$ cat config.mk
export PLATFORM = asap7
export DESIGN_NAME = vga_fb_arb
export DESIGN_NICKNAME = d
export VERILOG_FILES = /design/src/rtl/vga_fb_arb.sv
export SDC_FILE = /design/constraint.sdc
export NUM_CORES = 1
export LEC_CHECK = 0
export BUFFER_PORTS_ARGS = -buffer_cell BUFx2_ASAP7_75t_R
export CAP_MARGIN = 10
export CORE_MARGIN = 1
export CORE_UTILIZATION = 27
export CORNER = BC
export DETAILED_ROUTE_END_ITERATION = 10
export PLACE_DENSITY = 0.53
export SYNTH_ARGS = -nofsm -noshare
export SYNTH_HDL_FRONTEND = slang
export SYNTH_SLANG_ARGS = --single-unit
$ cat constraint.sdc
# times in ps, capacitances in fF
create_clock -name clk -period 430 [get_ports clk]
set_input_delay 21.5 -clock clk [delete_from_list [all_inputs] [get_ports clk]]
set_output_delay 21.5 -clock clk [all_outputs]
set_load 2 [all_outputs]
$ cat src/rtl/vga_fb_arb.sv
// Frame-memory arbiter: display reads take strict priority, and writer pixels are buffered and drained on blank cycles.
// Optional macro VGA_FB_ARB_STATS_EN enables the saturating writer-stall counter on stall_cnt.
module vga_fb_arb #(
    parameter int H_PIXELS   = 400,
    parameter int V_PIXELS   = 200,
    parameter int ADDR_W     = 17,
    parameter int FIFO_DEPTH = 4
) (
    input  logic              clk,
    input  logic              rst,
    input  logic              disp_ena,
    input  logic [9:0]        col,
    input  logic [7:0]        row,
    input  logic              wr_valid,
    output logic              wr_ready,
    input  logic [ADDR_W-1:0] wr_addr,
    input  logic [7:0]        wr_data,
    output logic              mem_en,
    output logic              mem_we,
    output logic [ADDR_W-1:0] mem_addr,
    output logic [7:0]        mem_wdata,
    input  logic [7:0]        mem_rdata,
    output logic              pix_valid,
    output logic [7:0]        pix_data,
    output logic [7:0]        stall_cnt,
    output logic [1:0]        dbg_state
);
    localparam int PTR_W = $clog2(FIFO_DEPTH);
    localparam int CNT_W = PTR_W + 1;

    typedef enum logic [1:0] {ST_IDLE, ST_READ, ST_DRAIN} state_t;

    state_t            state_q, state_d;
    logic [CNT_W-1:0]  count_q, count_d;
    logic [PTR_W-1:0]  wr_ptr_q, wr_ptr_d, rd_ptr_q, rd_ptr_d;
    logic              ready_q, ready_d;
    logic              mem_en_q, mem_en_d, mem_we_q, mem_we_d;
    logic [ADDR_W-1:0] mem_addr_q, mem_addr_d;
    logic [7:0]        mem_wdata_q, mem_wdata_d;
    logic              pix_valid_q, pix_valid_d;
    logic [7:0]        pix_data_q, pix_data_d;
    logic [ADDR_W-1:0] fifo_addr [FIFO_DEPTH];
    logic [7:0]        fifo_data [FIFO_DEPTH];
    logic              display, full, empty, push, pop;

    // Write handshake: a pixel transfers on the rising edge where wr_valid and wr_ready are both high.
    always_comb begin
        display     = disp_ena && (32'(col) < H_PIXELS) && (32'(row) < V_PIXELS);
        full        = (count_q == CNT_W'(FIFO_DEPTH));
        empty       = (count_q == '0);
        push        = wr_valid && ready_q && !full;
        pop         = !display && !empty;
        count_d     = count_q + CNT_W'(push) - CNT_W'(pop);
        wr_ptr_d    = wr_ptr_q + PTR_W'(push);
        rd_ptr_d    = rd_ptr_q + PTR_W'(pop);
        ready_d     = (count_d != CNT_W'(FIFO_DEPTH));
        mem_en_d    = 1'b0;
        mem_we_d    = 1'b0;
        mem_addr_d  = mem_addr_q;
        mem_wdata_d = mem_wdata_q;
        if (display) begin
            mem_en_d   = 1'b1;
            mem_addr_d = ADDR_W'(row) * ADDR_W'(H_PIXELS) + ADDR_W'(col);
        end else if (pop) begin
            mem_en_d    = 1'b1;
            mem_we_d    = 1'b1;
            mem_addr_d  = fifo_addr[rd_ptr_q];
            mem_wdata_d = fifo_data[rd_ptr_q];
        end
        // Read data returns while the read command is on the bus, so it is captured one edge later.
        pix_valid_d = mem_en_q && !mem_we_q;
        pix_data_d  = pix_valid_d ? mem_rdata : pix_data_q;
        state_d     = state_q;
        case (state_q)
            ST_IDLE, ST_READ: begin
                if (display)     state_d = ST_READ;
                else if (!empty) state_d = ST_DRAIN;
                else             state_d = ST_IDLE;
            end
            ST_DRAIN: begin
                if (display)                           state_d = ST_READ;
                else if (pop && count_d == '0)         state_d = ST_IDLE;
                else                                   state_d = ST_DRAIN;
            end
            default: state_d = ST_IDLE;
        endcase
    end

    always_ff @(posedge clk) begin
        if (rst) begin
            state_q     <= ST_IDLE;
            count_q     <= '0;
            wr_ptr_q    <= '0;
            rd_ptr_q    <= '0;
            ready_q     <= 1'b0;
            mem_en_q    <= 1'b0;
            mem_we_q    <= 1'b0;
            mem_addr_q  <= '0;
            mem_wdata_q <= '0;
            pix_valid_q <= 1'b0;
            pix_data_q  <= '0;
        end else begin
            state_q     <= state_d;
            count_q     <= count_d;
            wr_ptr_q    <= wr_ptr_d;
            rd_ptr_q    <= rd_ptr_d;
            ready_q     <= ready_d;
            mem_en_q    <= mem_en_d;
            mem_we_q    <= mem_we_d;
            mem_addr_q  <= mem_addr_d;
            mem_wdata_q <= mem_wdata_d;
            pix_valid_q <= pix_valid_d;
            pix_data_q  <= pix_data_d;
        end
    end

    always_ff @(posedge clk) begin
        if (push) begin
            fifo_addr[wr_ptr_q] <= wr_addr;
            fifo_data[wr_ptr_q] <= wr_data;
        end
    end

`ifdef VGA_FB_ARB_STATS_EN
    logic [7:0] stall_q;
    always_ff @(posedge clk) begin
        if (rst)                                        stall_q <= '0;
        else if (wr_valid && !ready_q && stall_q != 8'hFF) stall_q <= stall_q + 8'd1;
    end
    assign stall_cnt = stall_q;
`else
    assign stall_cnt = 8'd0;
`endif

    assign wr_ready  = ready_q;
    assign mem_en    = mem_en_q;
    assign mem_we    = mem_we_q;
    assign mem_addr  = mem_addr_q;
    assign mem_wdata = mem_wdata_q;
    assign pix_valid = pix_valid_q;
    assign pix_data  = pix_data_q;
    assign dbg_state = state_q;
endmodule

==> results of run 1 <==
## per-stage QoR
step                utilization (%)  instances  hold WS (ps)
finish                         33.4       1268          3.50
global route                   33.4       1268         0.360
CTS                            33.4       1268          1.49
detailed placement             29.4       1100          41.2
global placement               29.4       1100          41.1
floorplan                         -        914          25.1
## critical path: cells and delay by family (launching register included)
kind / cells / cell delay [ps]
compound gates: 2 / 26
xor+xnor: 2 / 53
fa+ha+maj: 1 / 19
buf+inv: 1 / 22
flops: 1 / 49
simple gates: 7 / 123
## metal layers
metal / part of all wire, % / wire (um)
M6: 0 / 0
M7: 0 / 0
M2: 45 / 1110
M5: 3.1 / 75
M4: 5.7 / 138
M3: 46 / 1120
## final cells by class
cell class,count,area share [%]
clock buffers,21,3.10
clock inverters,11,1.57
inverters,109,3.53
multi-input cells,584,43.5
flip-flops and latches,146,31.5
well taps,148,3.19
tie cells,8,0.259
repair buffers,241,13.3
## synthesized netlist by cell type, types with 8 or more instances
master	count
DFFHQNx1	146
AO21x1	139
NOR2x1	113
INVx1	109
OA211x2	82
NAND2x1	64
BUFx2	61
AND2x2	32
OR3x1	32
XNOR2x2	23
AND3x1	21
OA21x2	12
XOR2x2	9
AOI21x1	8
## kinds of logic after synthesis
| logic type | after synthesis | synth area share [%] |
|---|---|---|
| adder cells (fa/ha/maj) | 12 | 1.87 |
| XOR/XNOR | 32 | 4.60 |
| buffers and inverters | 176 | 8.95 |
| AO/OA/AOI/OAI | 255 | 23.5 |
| AND/OR/NAND/NOR | 285 | 22.9 |
| flip-flops | 146 | 38.2 |
| other | 1 | 0.0392 |
## placed cells by master, fill, tap and decap left out, types with 3 or more instances in the layout
master,n
AND2x2,32
AND3x1,21
AND4x1,3
AO21x1,139
AOI21x1,8
BUFx10,16
BUFx12,3
BUFx2,229
BUFx3,8
BUFx6f,4
CKINVDCx5p33,3
DFFHQNx1,145
FAx1,7
INVx1,109
INVx6,4
MAJx2,5
NAND2x1,64
NOR2x1,113
OA211x2,82
OA21x2,12
OA31x2,3
OR2x2,7
OR3x1,32
OR4x1,3
TIELOx1,8
XNOR2x2,23
XOR2x2,9
## state kept, by name (all words and copies together), names as in the netlist
name       flops
count_q        3
pix_valid      1
wr_ptr_q       2
rd_ptr_q       2
pix_data       8
mem_addr      17
fifo_data     32
mem_we         1
mem_wdata      8
mem_en         1
wr_ready       1
dbg_state      2
fifo_addr     68
## worst paths after layout
check | slack, ps | from | endpoint | cells after the start
max | 121 | count_q[0] | dbg_state[1] | 13
min | 4 | row[7] | mem_addr[16] | 3
max reg2reg | 121 | count_q[0] | dbg_state[1] | 13
min reg2reg | 47 | dbg_state[1] | dbg_state[0] | 1
## power by group through the flow
stage | clock (mW) | combinational [mW] | sequential [mW]
after detailed placement | 0 | 1.29 | 1.11
after global placement | 0 | 1.28 | 1.11
after CTS | 0.547 | 1.37 | 1.10
after floorplan | 0 | 1.12 | 1.10
after global routing | 0.564 | 1.44 | 1.11
final | 0.541 | 1.36 | 1.09
==> results.cfg, run 1 <==
[clock_tree]
ctsHoldBuffers = 136
cts_resized = 0
cts_buffer_depth = 2
insertion_delay_ps = 64
post-cts-setup-buffers = 0
clk_pin_slew_ps = 14
cts-root-buf = BUFx4
cts-htree-levels = 4
cts_tree = done
clkSinkCount = 146
cts_buffers = 17

[placement]
portBuffers = 93
place_congestion = 0.542
placed_area_um2 = 119
dp_slack_ps = 81.4
dp_hpwl_um = 1640

[cells_and_area]
area_growth_pct = 21.3
seq_area_um2 = 42.6
fin_nets = 1169
drive_gt1_share_pct = 40.7
diodes = 0
stdcell_area_um2 = 135
multi_input_area_um2 = 58.9
fill_cells = 1954

[routing]
firstDrtPassIters = 4
finalWirelength_um = 2440
via_per_inst = 6.38
drtIter0Drc = 147
vias = 8094
avgRoutedWirePerCell_um = 1.92
ant_nets = 0
drc = 0

[grt]
m3_usage_pct = 11.4
grt_busiest_layer = M2
grt_util_m2_pct = 14.1
grt.total_usage_pct = 5.95
globalRoute.totalOverflow = 0
grt_pass1_vias = 7563
grt_pass1_wl_um = 3820
grt_max_degree = 50
groute.layer.m4.usage_pct = 1.60

[timing]
hold_viol = 0
tightest_slew_ps = 150
finalClockSkew_ps = 4.18
timing.final.crit_share_pct = 71.9
setup_slack_ps = 121
setup_tns_ps = 0
rsz0062_at_grt = false
slew_viol_final = 0
period_needed_ps = 309
relSlewSlack_pct = 53.2
setup_viol = 0
fmax_mhz = 3240

[synth]
synth_top_area_share_pct = 38.2
syn-cell-area_um2 = 111
synth_top_flop_cell = DFFHQNx1
syn_inst = 907
ys_seq_elements = 146
ys_types = 38
avgSynthCellArea_um2 = 0.123
synth_async_sr_flop_share_pct = 0
yosys-top-cells-area = DFFHQNx1 38%, AO21x1 11%, NOR2x1 8.9%, OA211x2 8.6%, NAND2x1 5.0%
yosys_warnings = 1
synth_top_area_cell = DFFHQNx1
yosysSeqAreaShare_pct = 38.2

[worst_setup_path]
setup.worst_path.start_class = flip-flop
required_ps = 484
crit_top_cell = NAND2x1
cp.arrival_ps = 363
end_kind = flip-flop
path_max_fanout = 17
crit_chain = NAND2x1 -> OR2x2 -> NAND2x1 -> BUFx3 -> NAND2x1 -> AOI21x1 -> FAx1 -> XNOR2x2 -> XNOR2x2 -> AND4x1 -> OR4x1 -> OA21x2 -> NOR2x1
max_stage_delay_ps = 49
worstSetupPathType = flip-flop to flip-flop
cp_slowest_cell = DFFHQNx1

[power]
switching_power_mw = 0.997
intPower_mw = 2.00
p_leak_nw = 83.9
power_mw = 2.99
p_sw_share_pct = 33.3
p_clk_share_pct = 18.1
power_density_nw_per_um2 = 22100
p_comb_share_pct = 45.4
ir_worst_vdd_mv = 5.42
power_frac_seq_pct = 36.5

[min_path]
hp-class = input port to flip-flop

[status]
status = completed

[floorplanning]
coreArea_um2 = 405
die_h_um = 22.3
start_util_pct = 27.5
num_rows = 74
chipWidth_um = 22.3
io_pins = 102
die_area_um2 = 498

[flow_run]
drv_cap = 0
Note: power is estimated with default switching activity, not from simulation.
==> inputs of run 2 (changes only) <==
--- a/config.mk
+++ b/config.mk
@@ -5,6 +5,7 @@
 export SDC_FILE = /design/constraint.sdc
 export NUM_CORES = 1
 export LEC_CHECK = 0
+export ABC_AREA = 1
 export BUFFER_PORTS_ARGS = -buffer_cell BUFx2_ASAP7_75t_R
 export CAP_MARGIN = 10
 export CORE_MARGIN = 1
==> constraint.sdc (replaced) <==
# times in ps, capacitances in fF
create_clock -name clk -period 320 [get_ports clk]
set_input_delay 16 -clock clk [delete_from_list [all_inputs] [get_ports clk]]
set_output_delay 16 -clock clk [all_outputs]
set_load 2 [all_outputs]
==> results.cfg, run 2 <==
[worst_setup_path]
required_ps = 375
cp.arrival_ps = 312
crit_chain = NAND2x1 -> OA21x2 -> INVx1 -> XOR2x2 -> NOR2x1 -> FAx1 -> XOR2x2 -> INVx1 -> AND4x1 -> OR3x1 -> AOI21x1
path_delay_family = XOR/XNOR gates
end_kind = flip-flop
cp_slowest_cell = DFFHQNx1
setup.worst_path.start_class = flip-flop
critPathBufInv = 2
worstSetupPathType = flip-flop to flip-flop
path_max_fanout = 5
max_stage_delay_ps = 50

[clock_tree]
ctsHoldBuffers = 136
post-cts-setup-buffers = 0
cts-root-buf = BUFx4
cts_resized = 0
insertion_delay_ps = 64
cts-htree-levels = 4
cts_buffers = 17
clk_pin_slew_ps = 11
clkSinkCount = 146
cts_buffer_depth = 2
cts_tree = done

[floorplanning]
start_util_pct = 27.3
chipWidth_um = 22.2
die_area_um2 = 492
die_h_um = 22.2
coreArea_um2 = 402
io_pins = 102
num_rows = 74

[synth]
yosysSeqAreaShare_pct = 38.7
synth_top_area_cell = DFFHQNx1
synth_xor_area_share_pct = 3.69
synth_top_area_share_pct = 38.7
avgSynthCellArea_um2 = 0.127
yosys-top-cells-area = DFFHQNx1 39%, NAND2x1 9.5%, AO21x1 9.3%, OA21x2 7.4%, NOR2x1 6.0%
synth_async_sr_flop_share_pct = 0
synth_compound_area_share_pct = 26.8
synth_top_flop_cell = DFFHQNx1
ys_types = 40
synth_most_common_cell = DFFHQNx1
synth_comb_area_leader = compound AO/OA/AOI/OAI gates
synth_commonest_cells = 146 x DFFHQNx1, 120 x NAND2x1, 117 x AO21x1
syn-cell-area_um2 = 110
yosys_warnings = 1
syn_inst = 868
synth-simple-area-share_pct = 21.4
yosys.area_share.adder_pct = 1.54
ys_seq_elements = 146

[placement]
dp_hpwl_um = 1660
place_congestion = 0.517
portBuffers = 93

[timing]
fmax_mhz = 3900
hold_viol = 0
period_needed_ps = 257
setup_viol = 0
timing.final.crit_share_pct = 80.2
tightest_slew_ps = 133
rsz0062_at_grt = false
setup_tns_ps = 0
slew_viol_final = 0
relSlewSlack_pct = 58.4
finalClockSkew_ps = 4.42

[grt]
grt_pass1_wl_um = 3740
grt_max_degree = 52
globalRoute.totalOverflow = 0
grt.total_usage_pct = 6.05
grt_pass1_vias = 7474

[routing]
drtIter0Drc = 122
drc = 0
via_per_inst = 6.28
wl_m2_um = 1090
m3WireLength_um = 1100
finalWirelength_um = 2380
ant_nets = 0
avgRoutedWirePerCell_um = 1.91
vias = 7803
m4_length_um = 109
firstDrtPassIters = 3

[min_path]
hp-class = input port to flip-flop

[cells_and_area]
final_cell_mix = 231 x BUFx2, 146 x DFFHQNx1, 120 x NAND2x1, 117 x AO21x1
fin_nets = 1147
final_util_pct = 33.2
area_growth_pct = 21.6
diodes = 0
largest_register = fifo_addr
final_common_cell = BUFx2
largest_reg_flops = 68
drive_gt1_share_pct = 39.7

[flow_run]
drv_cap = 0

[power]
p_leak_nw = 82.1
power_density_nw_per_um2 = 27800
ir_worst_vdd_mv = 5.17

[status]
status = completed
-- run 2: cell types whose count changed after synthesis, sizes merged, moves of 13 or more --
cell   before  now
AND2       33   17
OR3        33    3
AO32        1   14
OAI21       2   19
AO21      139  117
NOR2      113   81
AOI21       8   33
XNOR2      23    2
XOR2        9   23
INV       109   84
OA211      82   10
NAND2      64  127
OA21       12   80
-- run 2: cell families after synthesis --
kind of cell             Yosys count
AO/OA/AOI/OAI                    289
AND/OR/NAND/NOR                  253
flip-flops                       146
buffers and inverters            145
XOR/XNOR                          25
adder cells (fa/ha/maj)            9
other                              1
-- run 2: power by group --
group | total, mW | switching, mW | leakage, nW | internal (mW)
sequential | 1.39 | 0.184 | 21.3 | 1.21
clock | 0.649 | 0.262 | 4.33 | 0.387
combinational | 1.67 | 0.797 | 56.5 | 0.876
total | 3.71 | 1.24 | 82.1 | 2.47
-- run 2: path summary, 6_finish.rpt --
kind / from / end / slack (ps) / depth (start not counted)
setup / recovery: count_q[1] / dbg_state[1] / 63 / 11
setup reg to reg: count_q[1] / dbg_state[1] / 63 / 11
hold / removal: row[1] / mem_addr[5] / 2 / 4
hold reg to reg: mem_addr[7] / mem_addr[7] / 41 / 1
-- run 2: per-layer routing --
layer | up-vias | GRT usage (%) | part of all wire, %
M1 | 3245 | - | -
M2 | 4227 | 14.6 | 46
M3 | 244 | 11.6 | 46
M4 | 87 | 1.51 | 4.6
M5 | 0 | 1.84 | 3.2
M6 | 0 | 0 | 0
M7 | - | 0 | 0
-- run 2: area by class of cell --
class / instances / area [um2]
multi-input combinational: 576 / 58.9
tap: 148 / 4.32
timing repair buffer: 252 / 19.0
sequential: 146 / 42.6
clock inverter: 3 / 0.219
tie: 8 / 0.350
clock buffer: 26 / 4.56
inverter: 84 / 3.75
fill: 2021 / 269
-- run 2: through the flow --
step | total power [mW] | instance area [um2] | setup slack (ps) | hold WS (ps) | std cells
2_1_floorplan | 2.73 | 110 | 0.945 | 19.6 | 875
3_3_place_gp | 3.00 | 119 | 2.92 | 34.6 | 1078
3_5_place_dp | 3.00 | 119 | 2.36 | 34.9 | 1078
4_1_cts | 3.74 | 134 | 62.4 | 0.0914 | 1243
5_1_grt | 3.86 | 134 | 49.4 | 0.213 | 1243
6_report | 3.71 | 134 | 63.5 | 1.65 | 1243
-- run 2: worst register-to-register path, stage by stage (launching register included) --
cell      delay (ps)
DFFHQNx1          50
NAND2x1           17
OA21x2            21
INVx1             19
XOR2x2            32
NOR2x1            11
FAx1              19
XOR2x2            31
INVx1              8
AND4x1            13
OR3x1             20
AOI21x1            9
==> inputs of run 3 (changes only) <==
==> constraint.sdc (replaced) <==
# times in ps, capacitances in fF
create_clock -name clk -period 260 [get_ports clk]
set_input_delay 13 -clock clk [delete_from_list [all_inputs] [get_ports clk]]
set_output_delay 13 -clock clk [all_outputs]
set_load 2 [all_outputs]
==> results.cfg, run 3 (synthesis results as in run 2) <==
[timing]
setup_tns_ps = 0
rsz0062_at_grt = false
hold_viol = 0
slew_viol_final = 0
timing.final.crit_share_pct = 93.4
period_needed_ps = 243
finalClockSkew_ps = 4.89
tightest_slew_ps = 110
relSlewSlack_pct = 65.7
hold_slack_ps = 1.45
fmax_mhz = 4120
setup_viol = 0

[clock_tree]
cts_resized = 0
cts_buffers = 17
cts-root-buf = BUFx4
clkSinkCount = 146
clk_pin_slew_ps = 12
cts_buffer_depth = 2
cts-htree-levels = 4
insertion_delay_ps = 64
cts_tree = done

[routing]
ant_nets = 0
top_layer = M5
finalWirelength_um = 2400
drtIter0Drc = 125
wl_m2_um = 1080
m4_length_um = 127
drc = 0
m3WireLength_um = 1110
firstDrtPassIters = 3
vias = 8064
via_per_inst = 6.18
avgRoutedWirePerCell_um = 1.84

[cells_and_area]
drive_gt1_share_pct = 43.0
final_common_cell = BUFx2
fin_nets = 1206
final_cell_mix = 247 x BUFx2, 146 x DFFHQNx1, 120 x NAND2x1, 117 x AO21x1, 80 x OA21x2
area_growth_pct = 26.5
final_util_pct = 34.6
largest_reg_flops = 68
diodes = 0
largest_register = fifo_addr
stdcell_area_um2 = 139

[power]
p_sw_share_pct = 33.8
switching_power_mw = 1.57
p_leak_nw = 86.8
p_comb_share_pct = 45.9
ir_worst_vdd_mv = 7.63
power_frac_seq_pct = 36.9
p_clk_share_pct = 17.1
power_density_nw_per_um2 = 33300
intPower_mw = 3.07

[worst_setup_path]
setup.worst_path.start_class = flip-flop
r2r_cells = 12
r2r-end = dbg_state[1]
rr_startpoint = count_q[2]
cp.arrival_ps = 300
reg2reg_slack_ps = 17
endpoint = dbg_state[1]
worstSetupPathType = flip-flop to flip-flop
path_max_fanout = 4
end_kind = flip-flop
startpoint = count_q[2]
required_ps = 317

[status]
status = completed

[flow_run]
drv_cap = 0

[floorplanning]
coreArea_um2 = 402
chipWidth_um = 22.2
die_h_um = 22.2
io_pins = 102
num_rows = 74
die_area_um2 = 492
start_util_pct = 27.3

[placement]
portBuffers = 93
place_congestion = 0.530
dp_hpwl_um = 1690
placed_area_um2 = 123

[grt]
grt_pass1_wl_um = 3800
grt_pass1_vias = 7640
globalRoute.totalOverflow = 0
grt_max_degree = 52
grt.total_usage_pct = 6.13

[min_path]
hp-class = input port to flip-flop
-- run 3: changes by cell type in the layout (fill, tap and decap cells not counted) --
cell    delta
INVx1      -1
BUFx12     -1
INVx5      +3
BUFx3     +35
INVx2      +1
BUFx2     +16
BUFx6f     +9
INVx3      +1
BUFx4f     -2
-- run 3: through the flow --
step / setup slack, ps / std cells / power [mW]
after global placement: -43.4 / 1122 / 3.75
after detailed placement: -46.2 / 1122 / 3.75
after floorplan: -44.9 / 875 / 3.36
after global routing: 5.29 / 1304 / 4.81
after CTS: 16.1 / 1300 / 4.67
final: 17.0 / 1304 / 4.63
-- run 3: critical path, cell delays in order, from the launching register on --
cell      delay, ps
DFFHQNx1         42
INVx1            11
NAND2x1           7
OA21x2           21
INVx1            11
XOR2x2           28
NOR2x1           12
FAx1             22
XOR2x2           31
INVx1             8
AND4x1           14
OR3x1            20
AOI21x1           9
-- run 3: repair_timing --
| action | CTS | global route |
|---|---|---|
| setup buffers | 0 | 0 |
| hold buffers | 147 | 4 |
| hold endpoints to repair | 124 | 4 |
-- run 3: how the worst min path moves through the flow --
stage                     start          endpoint  slack, ps  cells past startpoint
CTS                 wr_addr[16]  fifo_addr[0][16]        0.3                      5
detailed placement   wr_data[7]   fifo_data[1][7]         32                      2
finish                   row[7]      mem_addr[16]          1                      5
floorplan           wr_addr[12]  fifo_addr[1][12]         17                      1
global placement     wr_data[7]   fifo_data[3][7]         32                      2
global route         wr_addr[6]   fifo_addr[3][6]        0.4                      5
-- run 3: metal layers --
layer,up-vias,global-route usage [%]
M7,-,0
M2,4323,14.7
M3,295,11.7
M5,0,1.97
M6,0,0
M1,3366,-
M4,80,1.52
-- run 3: power groups by stage --
stage	registers, mW	logic, mW	clock network [mW]
global placement	1.74	2.01	0
floorplan	1.72	1.64	0
global route	1.73	2.25	0.834
finish	1.71	2.13	0.794
detailed placement	1.74	2.01	0
CTS	1.71	2.15	0.810
-- run 3: area by class of cell --
class / instances / area [um2]
Timing Repair Buffer: 311 / 24.5
Multi-Input combinational cell: 576 / 58.9
Clock inverter: 7 / 0.598
Inverter: 84 / 3.76
Tap cell: 148 / 4.32
Sequential cell: 146 / 42.6
Tie cell: 8 / 0.350
Clock buffer: 24 / 4.17
Fill cell: 2062 / 263
